$ cat src/rtl/pulse_stretcher.sv
// pulse_stretcher: turns single-cycle request strobes into visible output
// windows of HIGH_CYCLES clocks, each followed by a LOW_CYCLES gap.
// Ports:
//   clk        - rising-edge clock
//   rst        - synchronous active-high reset
//   pulse_in   - request strobe; every high cycle is one request
//   signal_out - stretched output (active level = ~INVERT_LOGIC)
//   busy       - high while not IDLE
//   pending    - queued requests not yet rendered (saturating)
//   overflow   - one-cycle pulse when a request is dropped at saturation
module pulse_stretcher #(
    parameter bit          INVERT_LOGIC  = 1'b0,
    parameter int unsigned HIGH_CYCLES   = 5000,
    parameter int unsigned LOW_CYCLES    = 5000,
    parameter int unsigned PENDING_WIDTH = 4
) (
    input  logic                     clk,
    input  logic                     rst,
    input  logic                     pulse_in,
    output logic                     signal_out,
    output logic                     busy,
    output logic [PENDING_WIDTH-1:0] pending,
    output logic                     overflow
);

    localparam int unsigned MAXC =
        (HIGH_CYCLES > LOW_CYCLES) ? HIGH_CYCLES : LOW_CYCLES;
    localparam int unsigned CW = $clog2(MAXC) + 1;

    localparam logic [CW-1:0] H_LAST = CW'(HIGH_CYCLES - 1);
    localparam logic [CW-1:0] L_LAST = CW'(LOW_CYCLES - 1);

    typedef enum logic [1:0] {
        S_IDLE,
        S_HIGH,
        S_GAP
    } state_e;

    state_e                   state_q, state_d;
    logic [CW-1:0]            cnt_q, cnt_d;
    logic [PENDING_WIDTH-1:0] pend_q, pend_d;
    logic                     ovf_q, ovf_d;
    logic                     sig_q, sig_d;
    logic                     busy_q, busy_d;

    logic pend_full;
    logic pend_nz;

    assign pend_full = (pend_q == {PENDING_WIDTH{1'b1}});
    assign pend_nz   = (pend_q != '0);

    always_comb begin
        state_d = state_q;
        cnt_d   = cnt_q;
        pend_d  = pend_q;
        ovf_d   = 1'b0;

        unique case (state_q)
            S_IDLE: begin
                // Request is consumed directly; nothing is queued.
                if (pulse_in) begin
                    state_d = S_HIGH;
                    cnt_d   = '0;
                end
            end
            S_HIGH: begin
                if (cnt_q == H_LAST) begin
                    state_d = S_GAP;
                    cnt_d   = '0;
                end else begin
                    cnt_d = cnt_q + CW'(1);
                end
                if (pulse_in) begin
                    if (pend_full) ovf_d  = 1'b1;
                    else           pend_d = pend_q + PENDING_WIDTH'(1);
                end
            end
            S_GAP: begin
                if (cnt_q == L_LAST) begin
                    cnt_d = '0;
                    // A strobe landing on the gap-end edge starts the next
                    // window itself, so it cancels the dequeue (net zero)
                    // and can never overflow.
                    if (pend_nz || pulse_in) begin
                        state_d = S_HIGH;
                        if (pend_nz && !pulse_in)
                            pend_d = pend_q - PENDING_WIDTH'(1);
                    end else begin
                        state_d = S_IDLE;
                    end
                end else begin
                    cnt_d = cnt_q + CW'(1);
                    if (pulse_in) begin
                        if (pend_full) ovf_d  = 1'b1;
                        else           pend_d = pend_q + PENDING_WIDTH'(1);
                    end
                end
            end
            default: begin
                state_d = S_IDLE;
                cnt_d   = '0;
            end
        endcase
    end

    // Outputs are derived from the next state so they register in step
    // with the state itself.
    always_comb begin
        sig_d  = (state_d == S_HIGH) ? ~INVERT_LOGIC : INVERT_LOGIC;
        busy_d = (state_d != S_IDLE);
    end

    always_ff @(posedge clk) begin
        if (rst) begin
            state_q <= S_IDLE;
            cnt_q   <= '0;
            pend_q  <= '0;
            ovf_q   <= 1'b0;
            sig_q   <= INVERT_LOGIC;
            busy_q  <= 1'b0;
        end else begin
            state_q <= state_d;
            cnt_q   <= cnt_d;
            pend_q  <= pend_d;
            ovf_q   <= ovf_d;
            sig_q   <= sig_d;
            busy_q  <= busy_d;
        end
    end

    assign signal_out = sig_q;
    assign busy       = busy_q;
    assign pending    = pend_q;
    assign overflow   = ovf_q;

endmodule

$ cat config.mk
export PLATFORM = asap7
export DESIGN_NAME = pulse_stretcher
export DESIGN_NICKNAME = d
export VERILOG_FILES = /design/src/rtl/pulse_stretcher.sv
export SDC_FILE = /design/constraint.sdc
export NUM_CORES = 1
export LEC_CHECK = 0
export ABC_AREA = 1
export BUFFER_PORTS_ARGS = -buffer_cell BUFx4_ASAP7_75t_R
export CAP_MARGIN = 20
export CORE_ASPECT_RATIO = 0.5
export CORE_UTILIZATION = 47
export CORNER = WC
export CTS_CLUSTER_DIAMETER = 10
export DETAILED_ROUTE_END_ITERATION = 16
export PLACE_DENSITY = 0.66
export SYNTH_ARGS = -nofsm -noshare
export SYNTH_HDL_FRONTEND = slang
export SYNTH_SLANG_ARGS = --single-unit
$ cat constraint.sdc
# times in ps, capacitances in fF
create_clock -name clk -period 460 [get_ports clk]
set_input_delay 46 -clock clk [delete_from_list [all_inputs] [get_ports clk]]
set_output_delay 46 -clock clk [all_outputs]
set_load 2 [all_outputs]
$ cat asap7_excerpts/config.mk
# Excerpt of asap7/config.mk
# The design's config.mk overrides what is set with ?=.
export DONT_USE_CELLS          = *x1p*_ASAP7* *xp*_ASAP7*
export DONT_USE_CELLS          += SDF* ICG*
export IO_PLACER_H             ?= M4
export IO_PLACER_V             ?= M5
export MIN_ROUTING_LAYER       ?= M2
export MIN_CLK_ROUTING_LAYER   ?= M4
export MAX_ROUTING_LAYER       ?= M7
$ cat asap7_excerpts/tech.lef
# Excerpt of asap7/lef/asap7_tech_1x_201209.lef
LAYER M2
  TYPE ROUTING ;
  DIRECTION HORIZONTAL ;
  WIDTH 0.018 ;
  PITCH 0.045 0.036 ;
END M2
LAYER M3
  TYPE ROUTING ;
  DIRECTION VERTICAL ;
  PITCH 0.036 ;
  WIDTH 0.018 ;
END M3
LAYER M4
  TYPE ROUTING ;
  DIRECTION HORIZONTAL ;
  PITCH 0.048 ;
  WIDTH 0.024 ;
END M4
LAYER M5
  TYPE ROUTING ;
  DIRECTION VERTICAL ;
  PITCH 0.048 ;
  WIDTH 0.024 ;
END M5
LAYER M6
  TYPE ROUTING ;
  DIRECTION HORIZONTAL ;
  PITCH 0.064 ;
  WIDTH 0.032 ;
END M6
LAYER M7
  TYPE ROUTING ;
  DIRECTION VERTICAL ;
  PITCH 0.064 ;
  WIDTH 0.032 ;
  TYPE ROUTING ;
  DIRECTION VERTICAL ;
END M7
# Excerpt of asap7/lef/asap7sc7p5t_28_R_1x_220121a.lef
SITE asap7sc7p5t
  CLASS CORE ;
  SIZE 0.054 BY 0.270 ;
END asap7sc7p5t
$ cat asap7_excerpts/setRC.tcl
# Excerpt of asap7/setRC.tcl
# Resistance in kohm and capacitance in fF, per um of wire. Final timing uses extracted values instead.
set_layer_rc -layer M2 -resistance 4.62311E-02 -capacitance 1.84542E-01
set_layer_rc -layer M3 -resistance 3.63251E-02 -capacitance 1.53955E-01
set_layer_rc -layer M4 -resistance 2.03083E-02 -capacitance 1.89434E-01
set_layer_rc -layer M5 -resistance 1.93005E-02 -capacitance 1.71593E-01
set_layer_rc -layer M6 -resistance 1.18619E-02 -capacitance 1.76146E-01
set_layer_rc -layer M7 -resistance 1.25311E-02 -capacitance 1.47030E-01
set_wire_rc -signal -resistance 3.23151E-02 -capacitance 1.73323E-01
set_wire_rc -clock -resistance 5.13971E-02 -capacitance 1.44549E-01
$ cat asap7_excerpts/cells.lib
/* An excerpt, not the whole library; the values are those that the flow read. It holds, for a
   selection of cell families, the type with the most instances after synthesis of run 1. Some cells
   of the worst setup path after synthesis of run 1 are included. Some of that path's arcs have
   their delay table, with only the index points near the path's slews and loads. All files have the
   units and conditions of the first. Other cells, attributes and tables are omitted. */
/* asap7/lib/NLDM/asap7sc7p5t_INVBUF_RVT_SS_nldm_220122.lib.gz */
library (asap7sc7p5t_INVBUF_RVT_SS_nldm_211120) {
  delay_model : table_lookup;
  capacitive_load_unit (1,ff);
  leakage_power_unit : "1pW";
  time_unit : "1ps";
  voltage_unit : "1V";
  nom_temperature : 100;
  nom_voltage : 0.63;
  operating_conditions (PVT_0P63V_100C) {
    process : 1;
    temperature : 100;
    voltage : 0.63;
  }
  lu_table_template (delay_template_7x7_x1) {
    variable_1 : input_net_transition;
    variable_2 : total_output_net_capacitance;
  }
  cell (INVx1_ASAP7_75t_R) {
    area : 0.04374;
    leakage_power () {
      value : 707.158;
    }
    pin (Y) {
      direction : output;
      function : "!A";
    }
    pin (A) {
      direction : input;
      capacitance : 0.578766;
    }
  }
  cell (INVx2_ASAP7_75t_R) {
    area : 0.05832;
    pin (Y) {
      direction : output;
      function : "!A";
      timing () {
        related_pin : "A";
        timing_sense : negative_unate;
        timing_type : combinational;
        cell_rise (delay_template_7x7_x1) {
          index_1 ("40, 80");
          index_2 ("1.44, 2.88, 5.76");
          values ( \
            "19.1038, 26.0429, 36.1645", \
            "25.2373, 34.8508, 49.1032" \
          );
        }
      }
    }
    pin (A) {
      direction : input;
      capacitance : 1.10936;
    }
  }
}
/* asap7/lib/NLDM/asap7sc7p5t_OA_RVT_SS_nldm_211120.lib.gz */
library (asap7sc7p5t_OA_RVT_SS_nldm_211120) {
  lu_table_template (delay_template_7x7_x1) {
    variable_1 : input_net_transition;
    variable_2 : total_output_net_capacitance;
  }
  cell (OAI21x1_ASAP7_75t_R) {
    area : 0.11664;
    pin (Y) {
      direction : output;
      function : "(!A1 * !A2) + (!B)";
      timing () {
        related_pin : "A2";
        timing_sense : negative_unate;
        timing_type : combinational;
        cell_rise (delay_template_7x7_x1) {
          index_1 ("40, 80, 160");
          index_2 ("0.72, 1.44");
          values ( \
            "23.016, 28.2691", \
            "28.5238, 35.1494", \
            "35.9965, 44.2445" \
          );
        }
      }
    }
    pin (A1) {
      direction : input;
      capacitance : 1.02824;
    }
    pin (A2) {
      direction : input;
      capacitance : 0.874367;
    }
    pin (B) {
      direction : input;
      capacitance : 1.16756;
    }
  }
}
/* asap7/lib/NLDM/asap7sc7p5t_SEQ_RVT_SS_nldm_220123.lib */
library (asap7sc7p5t_SEQ_RVT_SS_nldm_220123) {
  lu_table_template (delay_template_7x7) {
    variable_1 : input_net_transition;
    variable_2 : total_output_net_capacitance;
  }
  cell (DFFHQNx1_ASAP7_75t_R) {
    area : 0.2916;
    pin (QN) {
      direction : output;
      function : "IQN";
      timing () {
        related_pin : "CLK";
        timing_sense : non_unate;
        timing_type : rising_edge;
        cell_fall (delay_template_7x7) {
          index_1 ("5, 10");
          index_2 ("2.88, 5.76, 11.52");
          values ( \
            "90.3294, 109.369, 140.568", \
            "92.1511, 111.196, 142.39" \
          );
        }
      }
    }
    pin (CLK) {
      direction : input;
      capacitance : 0.446638;
    }
    pin (D) {
      direction : input;
      capacitance : 0.524726;
    }
    ff (IQN,IQNN) {
      clocked_on : "CLK";
      next_state : "!D";
    }
  }
}
/* asap7/lib/NLDM/asap7sc7p5t_SIMPLE_RVT_SS_nldm_211120.lib.gz */
library (asap7sc7p5t_SIMPLE_RVT_SS_nldm_211120) {
  lu_table_template (delay_template_7x7_x1) {
    variable_1 : input_net_transition;
    variable_2 : total_output_net_capacitance;
  }
  cell (NAND2x1_ASAP7_75t_R) {
    area : 0.08748;
    leakage_power () {
      value : 1019.9;
    }
    pin (Y) {
      direction : output;
      function : "(!A) + (!B)";
      timing () {
        related_pin : "B";
        timing_sense : negative_unate;
        timing_type : combinational;
        cell_fall (delay_template_7x7_x1) {
          index_1 ("20, 40");
          index_2 ("1.44, 2.88, 5.76");
          values ( \
            "17.3212, 23.6727, 36.3268", \
            "22.6604, 30.5918, 43.5317" \
          );
        }
      }
    }
    pin (A) {
      direction : input;
      capacitance : 0.924899;
    }
    pin (B) {
      direction : input;
      capacitance : 0.924444;
    }
  }
  cell (NOR2x1_ASAP7_75t_R) {
    area : 0.08748;
    leakage_power () {
      value : 1352.53;
    }
    pin (Y) {
      direction : output;
      function : "(!A * !B)";
    }
    pin (A) {
      direction : input;
      capacitance : 0.940205;
    }
    pin (B) {
      direction : input;
      capacitance : 0.955654;
    }
  }
  cell (NOR2x2_ASAP7_75t_R) {
    area : 0.1458;
    pin (Y) {
      direction : output;
      function : "(!A * !B)";
      timing () {
        related_pin : "B";
        timing_sense : negative_unate;
        timing_type : combinational;
        cell_rise (delay_template_7x7_x1) {
          index_1 ("20, 40");
          index_2 ("1.44, 2.88");
          values ( \
            "16.6781, 21.4803", \
            "20.7427, 27.0768" \
          );
        }
      }
    }
    pin (A) {
      direction : input;
      capacitance : 1.81013;
    }
    pin (B) {
      direction : input;
      capacitance : 1.92722;
    }
  }
}
The excerpt's cells in the synthesized netlist of run 1 --
Cells by type:
- NAND2x1 | number 31, area 2.712 µm²
- NOR2x1 | number 26, area 2.274 µm²
- INVx1 | number 25, area 1.094 µm²
- DFFHQNx1 | number 22, area 6.415 µm²
- OAI21x1 | number 10, area 1.166 µm²
- NOR2x2 | number 6, area 0.875 µm²
- INVx2 | number 5, area 0.292 µm²
- types not in the excerpt (24) | number 82, area 9.973 µm²
- all cells | number 207, area 24.801 µm²

Worst setup path after synthesis of run 1, arc by arc --
Ideal clock, no wire load.
Launch: path kind register to register, clock arrival at the launching flip-flop 0.0 ps
Arc by arc:
- DFFHQNx1 | timing arc CLK to QN, edges rise to fall, slew at the input 0.0 ps, fanout 6, output load 4.41 fF, cell delay 98.6 ps, arrival at the output 98.6 ps
- INVx2 | timing arc A to Y, edges fall to rise, slew at the input 69.2 ps, fanout 2, output load 3.72 fF, cell delay 36.3 ps, arrival at the output 134.9 ps
- NOR2x2 | timing arc B to Y, edges rise to fall, slew at the input 44.0 ps, fanout 1, output load 1.91 fF, cell delay 23.3 ps, arrival at the output 158.2 ps
- NAND2x2 | timing arc B to Y, edges fall to rise, slew at the input 31.0 ps, fanout 2, output load 2.84 fF, cell delay 26.2 ps, arrival at the output 184.4 ps
- NOR2x2 | timing arc B to Y, edges rise to fall, slew at the input 31.0 ps, fanout 2, output load 3.39 fF, cell delay 24.4 ps, arrival at the output 208.8 ps
- NAND3x2 | timing arc A to Y, edges fall to rise, slew at the input 30.3 ps, fanout 6, output load 5.13 fF, cell delay 36.0 ps, arrival at the output 244.9 ps
- OAI21x1 | timing arc A2 to Y, edges rise to fall, slew at the input 59.9 ps, fanout 7, output load 7.25 fF, cell delay 54.2 ps, arrival at the output 299.0 ps
- OAI21x1 | timing arc A2 to Y, edges fall to rise, slew at the input 78.0 ps, fanout 1, output load 0.92 fF, cell delay 30.1 ps, arrival at the output 329.1 ps
- NAND2x1 | timing arc B to Y, edges rise to fall, slew at the input 37.6 ps, fanout 1, output load 1.92 fF, cell delay 24.6 ps, arrival at the output 353.8 ps
- NOR2x2 | timing arc B to Y, edges fall to rise, slew at the input 28.3 ps, fanout 1, output load 0.52 fF, cell delay 14.9 ps, arrival at the output 368.7 ps
At the end point: data arrival time 368.7 ps, required time 430.7 ps, setup slack 62.0 ps

==> results of run 1 <==
[critical path: stages (launching register included)]
cell and delay (ps):
DFFHQNx1 103, NOR2x2 33, NAND2x1 35, NOR2x1 41
NAND3x2 49, OAI21x1 58, OAI21x1 33, NAND2x1 26
NOR2x2 15
[kinds of logic after synthesis]
logic type | after synthesis | share of synthesized area
simple gates | 99 | 0.4256
buf+inv | 42 | 0.1041
flops | 22 | 0.2587
xor+xnor | 3 | 0.01940
compound gates | 41 | 0.1922
[metal layers]
layer	GRT usage	routed length (um)	vias up
M7	0	0	-
M4	0.02009	17	5
M5	0.005973	3	0
M6	0	0	0
M2	0.1548	182	861
M3	0.1109	177	36
M1	-	-	670
[cell usage after synthesis (all sizes together)]
library cell,n
AND2,11
AND3,3
AND4,2
AO21,5
AOI21,11
AOI211,4
BUF,9
DFFHQN,22
INV,33
NAND2,34
NAND3,10
NOR2,32
NOR3,4
OA21,7
OA211,4
OAI21,10
OR2,1
OR3,1
OR4,1
XOR2,3
[worst min-delay path by stage]
| stage | endpoint | slack (ps) |
|---|---|---|
| final | pending[0] | 5 |
| after global routing | pending[2] | 3 |
| after CTS | pending[2] | 3 |
| after detailed placement | cnt_q[1] | 94 |
| after global placement | cnt_q[1] | 93 |
| after floorplan | cnt_q[1] | 71 |
[power by group through the flow]
stage / Clock [mW] / Sequential (mW) / Combinational (mW)
after floorplan: 0 / 0.0484 / 0.0139
after global placement: 0 / 0.0486 / 0.0155
after detailed placement: 0 / 0.0487 / 0.0155
after CTS: 0.0233 / 0.0468 / 0.0156
after global routing: 0.0241 / 0.0469 / 0.0164
final: 0.0226 / 0.0468 / 0.0155
[flip-flops by register name, summed over array words and instances (netlist names)]
register,cells
cnt_q,14
busy,1
overflow,1
state_q,2
pending,4
[layout by cell type (no fill, tap or decap), drive strengths merged, types with 5 or more instances in the layout]
master / instances
AO21: 5
AOI21: 11
OA21: 7
NOR2: 32
OAI21: 10
NAND2: 34
BUF: 19
AND2: 11
INV: 33
DFFHQN: 22
NAND3: 10
[layout make-up]
cell class | count | area [um2]
fill | 269 | 23.01
clock buffer | 4 | 0.3353
multi-input combinational | 143 | 15.80
tap | 36 | 1.050
inverter | 33 | 1.633
sequential | 22 | 6.415
timing repair buffer | 15 | 1.356
==> results.md, run 1 <==
* Status: complete, no violations
* Critical Path AT at about 470 ps
* Post_cts resized at 0
* Skew final at 7.804 ps
* Avg WL per Cell at 1.502 um
* Crit Path Class: reg2reg
* CTS hold repair buffers at 0
* Die Y at 7.136 um
* Pint at 0.05970 mW
* WP data required at 515 ps
* DP Area at 26.26 um2
* Synth unique cells at 31
* CTS Buf Count at 3
* Final non-filler cell total at about 250
* Vias in the first global route at 1483
* Relative max-transition margin at 0.5945
* Area grow syn2layout at 7.229%
* VDD IR max at 1579 uV
* Die area at 87.57 um2
* Flop2flop setup slack at 48 ps
* Initial core utilization at 0.5000
* Post-CTS Repair Setup Buffers at 0
* CTS tree: done
* IO buf count at 9
* Startpoint types: flip-flop
* HP Start: rst
* Pwr Density at between 3000 and 4000 mW/mm2
* Min Hold Slack at 5.078 ps
* Critical path origin: cnt_q[0]
* Layout Utilization at 0.5362
* IO Count at 10
* Clk pwr share at 0.266
* Post-DRT Antenna Nets at 0
* Routed vias at 1572
* Final setup TNS at 0 ps
* Vias per cell at 6.213
* Total GRT Usage at 0.06012
* Share of cells above drive strength 1 at 0.2949
* Mapped Nets at 210
* Num rows at 18
* Residual DRC at 0
* Clock transition at path regs at 63 ps
* Comb power frac at 0.183
* R2r endpoint: pending[1]
* Nets@finish at 221
* Worst setup slack after layout at around 48 ps
* P_leak at 322.8 nW
* Switching Share at 0.2925
* Gr ovfl total at 0
* Post-detail-place hpwl at between 300 and 400 um
* Wire length of the first global-routing pass at 677 um
* Yosys top cell area share at 0.2587
* Largest net degree at the start of global routing at 13
* Sequential power share at 0.551
* Post-Syn Area at 24.80 um2
* Max Fclk at 2426 MHz
* Final instance area at 26.59 um2
* Drt pass-1 iters at 2
* Clk buf depth at 2
* Placed cells at 249
* CP Max Fanout at 7
* Htree depth at 1
* Actual slew at the worst max-slew pin at about 130 ps
* Sinks on Clock Net at 22
* Core box area at 49.60 um2
* RSZ-0062 raised after global routing: no
* Worst-skew pair later-pin latency at 73 ps
* MaxCap Viol Count at 0
* Top area cells in the synthesized netlist: DFFHQNx1 (26%), NAND2x1 (11%), NOR2x1 (9.2%)
* Routed WL at 380 um
* Worst setup EP type: flip-flop
* Clock period minus worst slack at between 400 and 500 ps
* Final Hold Vio Count at 0
* DP Worst Slack at 51.99 ps
* Seq cells post-synth at 22
* Syn Area/Cell at 0.1198 um2
* Chip width at roughly 12 um
* NetSw at 0.02482 mW
* Setup crit end: pending[1]
* Hold path depth at 2
* GPL Wtd Cong at 0.5157
* Post-synthesis sequential area ratio at 0.2587
* HP Class: in2reg
* Cells after synthesis at 207
* Initial drt markers at 22
* R2R depth at 8
* Number of diodes at 0
* Max Slew Vio Count at 0
* Yosys top cell by area: DFFHQNx1
* Clock root cell: BUFx2
* Final setup vio count at 0
* Final worst-path cycle share at 0.8962
* Reg2reg start: cnt_q[0]
* Total Power at 0.08484 mW
* Synth warn at 1
Note: power is estimated with default switching activity, not from simulation.
==> run 2: changes to the inputs <==
--- a/config.mk
+++ b/config.mk
@@ -13,7 +13,7 @@
 export CORNER = WC
 export CTS_CLUSTER_DIAMETER = 10
 export DETAILED_ROUTE_END_ITERATION = 16
-export PLACE_DENSITY = 0.66
+export PLACE_DENSITY_LB_ADDON = 0.1
 export SYNTH_ARGS = -nofsm -noshare
 export SYNTH_HDL_FRONTEND = slang
 export SYNTH_SLANG_ARGS = --single-unit
==> results.md, run 2 (synthesis gave the netlist of run 1 again) <==
* Routed vias at 1579 (+0.45%)
* Chip width at 12.27 um (unchanged)
* Gr ovfl total at 0 (unchanged)
* Final worst-path cycle share at 0.9121 (+0.01584)
* MaxCap Viol Count at 0 (unchanged)
* CTS tree: done
* CTS hold repair buffers at 0 (unchanged)
* Most common cell after layout, fill and taps aside: NAND2x1
* Max Slew Vio Count at 0 (unchanged)
* Hold path depth at 2 (unchanged)
* Residual DRC at 0 (unchanged)
* M4 routed WL at 26 um (+53%)
* Num rows at 18 (unchanged)
* Avg WL per Cell at 1.553 um (+3.4%)
* Final setup TNS at 0 ps (unchanged)
* Most flops, register: cnt_q
* Startpoint types: flip-flop
* WP data required at 513 ps (about the same)
* Vias per cell at 6.241 (+0.45%)
* Crit Path Class: reg2reg
* Skew final at 7.533 ps (-0.2706 ps)
* Post_cts resized at 0 (unchanged)
* Wire length of the first global-routing pass at 665 um (-1.8%)
* Final setup vio count at 0 (unchanged)
* Final Hold Vio Count at 0 (unchanged)
* Vias in the first global route at 1450 (-2.2%)
* Htree depth at 1 (unchanged)
* Critical Path AT at 473 ps (+6 ps)
* Die area at 87.57 um2 (unchanged)
* Die Y at 7.136 um (unchanged)
* Total GRT Usage at 0.05934 (-0.0007774)
* Initial drt markers at 16 (-27%)
* IO Count at 10 (unchanged)
* Post-detail-place hpwl at 319.5 um (+3.8%)
* Commonest non-fill, non-tap cells in the layout: NAND2x1 (31), NOR2x1 (26), INVx1 (25), DFFHQNx1 (22), AOI21x1 (11)
* Clock transition at path regs at 64 ps (about the same)
* Post-DRT Antenna Nets at 0 (unchanged)
* DP Area at 26.26 um2 (unchanged)
* Clock period minus worst slack at 419.5 ps (+7.285 ps)
* Area grow syn2layout at 7.053%
* Largest net degree at the start of global routing at 14 (+1)
* IO buf count at 9 (unchanged)
* GPL Wtd Cong at 0.5260 (+2.0%)
* CTS Buf Count at 3 (unchanged)
* Post-CTS Repair Setup Buffers at 0 (unchanged)
* Worst-skew pair later-pin latency at 74 ps (about the same)
* CP Max Fanout at 7 (unchanged)
* HP Class: in2reg
* Clock root cell: BUFx2
* Initial core utilization at 0.5000 (unchanged)
* Max Fclk at 2384 MHz (-1.7%)
* Core box area at 49.60 um2 (unchanged)
* Worst setup EP type: flip-flop
* Share of cells above drive strength 1 at 0.2949 (unchanged)
* Sinks on Clock Net at 22 (unchanged)
* R2R depth at 8 (unchanged)
* Routed WL at 393 um (+3.4%)
* VDD IR max at 1486 uV (-5.9%)
* Routed wl M3 at 176 um (-0.56%)
* Actual slew at the worst max-slew pin at 129.1 ps (-0.6807 ps)
* Drt pass-1 iters at 2 (unchanged)
* P_leak at 322.0 nW (-0.26%)
* Pwr Density at 3128 mW/mm2 (-1.9%)
* Relative max-transition margin at 0.5966 (+0.002127)
* WL M2 at 186 um (+2.2%)
* RSZ-0062 raised after global routing: no
* Nets@finish at 221 (unchanged)
* Clk buf depth at 2 (unchanged)
* Number of diodes at 0 (unchanged)
* Final instance area at 26.55 um2 (-0.16%)
* Max reg flops at 14 (unchanged)
* Status: complete, no violations
-- run 2: cell types whose count changed in the layout (fill, tap and decap cells not counted) --
cell,change
INVx3,+1
BUFx4f,-1
-- run 2: final timing paths --
kind,slack [ps],start,to
setup / recovery,40,cnt_q[1],pending[1]
hold / removal,6,rst,pending[2]
setup reg to reg,40,cnt_q[1],pending[1]
hold reg to reg,94,cnt_q[8],cnt_q[8]
-- run 2: power by group --
part	total [mW]	internal, mW	switching (mW)	leakage (nW)
Combinational	0.0156	0.00581	0.00952	262
Clock	0.0207	0.00608	0.0146	3.89
Sequential	0.0468	0.0456	0.00115	56.5
Total	0.0831	0.0574	0.0253	322
-- run 2: per-stage QoR --
step                utilization  hold WS, ps  setup WS [ps]  instances  total power [mW]
finish                   0.5353        6.437          40.45        253           0.08305
global route             0.5353        2.996          21.73        253           0.08606
CTS                      0.5353        5.053          37.99        253           0.08390
detailed placement       0.5294        94.31          50.88        249           0.06428
global placement         0.5294        92.87          61.29        249           0.06418
floorplan                     -        70.86          61.99        207           0.06228
-- run 2: critical path, cell delays in order (launching register included) --
cell and delay [ps]:
DFFHQNx1 107, NOR2x2 31, NAND2x1 35, NOR2x1 42, NAND3x2 50, OAI21x1 58
OAI21x1 32, NAND2x1 25, NOR2x2 16
-- run 2: cell type report --
type	instances	area (um2)
clock buffers	3	0.2187
clock inverters	1	0.07290
fillers	266	23.05
inverters	33	1.633
multi-input cells	143	15.80
flip-flops and latches	22	6.415
well taps	36	1.050
repair buffers	15	1.356
-- run 2: metal layers --
layer | up-vias | GRT usage | share of wire
M1 | 670 | - | -
M2 | 857 | 0.1504 | 0.47
M3 | 47 | 0.1109 | 0.45
M4 | 5 | 0.02055 | 0.066
M5 | 0 | 0.006471 | 0.010
M6 | 0 | 0 | 0
M7 | - | 0 | 0
==> run 3: changes to the inputs <==
==> constraint.sdc (replaced) <==
# times in ps, capacitances in fF
create_clock -name clk -period 540 [get_ports clk]
set_input_delay 54 -clock clk [delete_from_list [all_inputs] [get_ports clk]]
set_output_delay 54 -clock clk [all_outputs]
set_load 2 [all_outputs]
==> results.md, run 3 (synthesis gave the netlist of run 1 again) <==
* Status: complete, no violations
* Post-CTS Repair Setup Buffers at 0 (unchanged)
* Initial drt markers at 29 (+13)
* Clk buf depth at 2 (unchanged)
* Skew final at 6.258 ps (-1.275 ps)
* Total GRT Usage at 0.05978 (+0.0004440)
* Area grow syn2layout at 5.466%
* Nets@finish at 215 (-2.7%)
* Avg WL per Cell at 1.571 um (+1.1%)
* Actual slew at the worst max-slew pin at 128.3 ps (-0.7865 ps)
* M4 routed WL at 26 um (unchanged)
* Routed vias at 1574 (-0.32%)
* CTS Buf Count at 3 (unchanged)
* Wire length of the first global-routing pass at 678 um (+2.0%)
* NetSw at 0.02115 mW (-16%)
* Final setup vio count at 0 (unchanged)
* CP peak stage delay at 122 ps (+14 ps)
* Pwr Density at 2765 mW/mm2 (-12%)
* Min Hold Slack at 14.02 ps (+7.581 ps)
* HP Class: in2reg
* Layout Utilization at 0.5273 (-0.007936)
* Most common cell after layout, fill and taps aside: NAND2x1
* Pint at 0.05085 mW (-11%)
* Post-DRT Antenna Nets at 0 (unchanged)
* Max Fclk at 2333 MHz (-2.1%)
* Sequential power share at 0.551 (-0.012)
* Num rows at 18 (unchanged)
* Slowest CP cell: DFFHQNx1
* WP data required at 593 ps (+80 ps)
* CTS hold repair buffers at 0 (unchanged)
* Final setup TNS at 0 ps (unchanged)
* Max reg flops at 14 (unchanged)
* Most flops, register: cnt_q
* Share of cells above drive strength 1 at 0.2749 (-0.02005)
* Switching Share at 0.2925 (-0.01204)
* GPL Wtd Cong at 0.5085 (-3.3%)
* Worst setup EP type: flip-flop
* Sinks on Clock Net at 22 (unchanged)
* Clock transition at path regs at 61 ps (-3 ps)
* Crit Path Class: reg2reg
* Gr ovfl total at 0 (unchanged)
* Cell mode on critical path: NOR2x2
* Max Slew Vio Count at 0 (unchanged)
* MaxCap Viol Count at 0 (unchanged)
* Vias in the first global route at 1456 (+0.41%)
* Initial core utilization at 0.5000 (unchanged)
* Routed WL at 388 um (-1.3%)
* Post-detail-place hpwl at 312.1 um (-2.3%)
* Core box area at 49.60 um2 (unchanged)
* Final Hold Vio Count at 0 (unchanged)
* Commonest non-fill, non-tap cells in the layout: NAND2x1 (31), NOR2x1 (26), INVx1 (25), DFFHQNx1 (22), AOI21x1 (11)
* Chip width at 12.27 um (unchanged)
* Crit-path cells: INVx2 -> NOR2x2 -> NAND2x2 -> NOR2x2 -> NAND3x2 -> OAI21x1 -> OAI21x1 -> NAND2x1 -> NOR2x2
* Clock root cell: BUFx2
* Drt pass-1 iters at 2 (unchanged)
* Number of diodes at 0 (unchanged)
* RSZ-0062 raised after global routing: no
* Clock period minus worst slack at 428.7 ps (+9.125 ps)
* Startpoint types: flip-flop
* IO Count at 10 (unchanged)
* Htree depth at 1 (unchanged)
* Post_cts resized at 0 (unchanged)
* WL M2 at 186 um (unchanged)
* Die area at 87.57 um2 (unchanged)
* Relative max-transition margin at 0.5991 (+0.002458)
* Die Y at 7.136 um (unchanged)
* Comb power frac at 0.183 (-0.005)
* Clk pwr share at 0.266 (+0.017)
* CTS tree: done
* Routed wl M3 at 171 um (-2.8%)
* IO buf count at 9 (unchanged)
* Vias per cell at 6.372 (+2.1%)
* VDD IR max at 1127 uV (-24%)
* Critical Path AT at 482 ps (+9 ps)
* Residual DRC at 0 (unchanged)
* Number of fill cells in the layout at 269 (+1.1%)
* CP Max Fanout at 7 (unchanged)
* Final worst-path cycle share at 0.7938 (-0.1182)
* Largest net degree at the start of global routing at 13 (-1)
* Worst-skew pair later-pin latency at 73 ps (about the same)
* P_leak at 313.5 nW (-2.6%)
-- run 3: power groups by stage --
| stage | Clock, mW | Sequential, mW | Combinational, mW |
|---|---|---|---|
| 5_1_grt | 0.0208 | 0.0399 | 0.0140 |
| 3_3_place_gp | 0 | 0.0414 | 0.0133 |
| 4_1_cts | 0.0198 | 0.0399 | 0.0133 |
| 2_1_floorplan | 0 | 0.0412 | 0.0119 |
| 3_5_place_dp | 0 | 0.0415 | 0.0132 |
| 6_report | 0.0192 | 0.0398 | 0.0133 |
-- run 3: per-layer routing --
| metal | vias up | share of wire | track usage |
|---|---|---|---|
| M7 | - | 0 | 0 |
| M6 | 0 | 0 | 0 |
| M5 | 0 | 0.010 | 0.009457 |
| M4 | 7 | 0.067 | 0.02055 |
| M3 | 49 | 0.44 | 0.1091 |
| M2 | 860 | 0.48 | 0.1519 |
| M1 | 658 | - | - |
-- run 3: critical path: cells and delay by family, from the launching register on --
| family | cells | cell delay, ps |
|---|---|---|
| buffers and inverters | 1 | 39 |
| DFF | 1 | 122 |
| and+or+nand+nor | 6 | 156 |
| AOI/OAI and AO/OA | 2 | 90 |
-- run 3: path summary, 6_finish.rpt --
path                            slack [ps]  cells after the start         end     start
worst max-delay path                   111                      9  pending[1]  cnt_q[4]
worst min-delay path                    14                      2  pending[0]       rst
worst max register to register         111                      9  pending[1]  cnt_q[4]
worst min register to register          93                      1    cnt_q[8]  cnt_q[8]
-- run 3: area by class of cell --
| cell class | count | area [um2] | share of cell area |
|---|---|---|---|
| clock buffer | 4 | 0.3353 | 0.01282 |
| inverter | 33 | 1.633 | 0.06243 |
| multi-input combinational | 143 | 15.80 | 0.6042 |
| sequential | 22 | 6.415 | 0.2453 |
| tap | 36 | 1.050 | 0.04013 |
| timing repair buffer | 9 | 0.9185 | 0.03512 |
-- run 3: stage by stage --
| step | setup WS [ps] | std cells | power (mW) | cell area (um2) |
|---|---|---|---|---|
| floorplan | 142.0 | 207 | 0.05310 | 24.80 |
| global placement | 127.4 | 243 | 0.05471 | 25.82 |
| detailed placement | 120.2 | 243 | 0.05471 | 25.82 |
| CTS | 108.6 | 247 | 0.07299 | 26.16 |
| global route | 89.67 | 247 | 0.07474 | 26.16 |
| finish | 111.3 | 247 | 0.07232 | 26.16 |
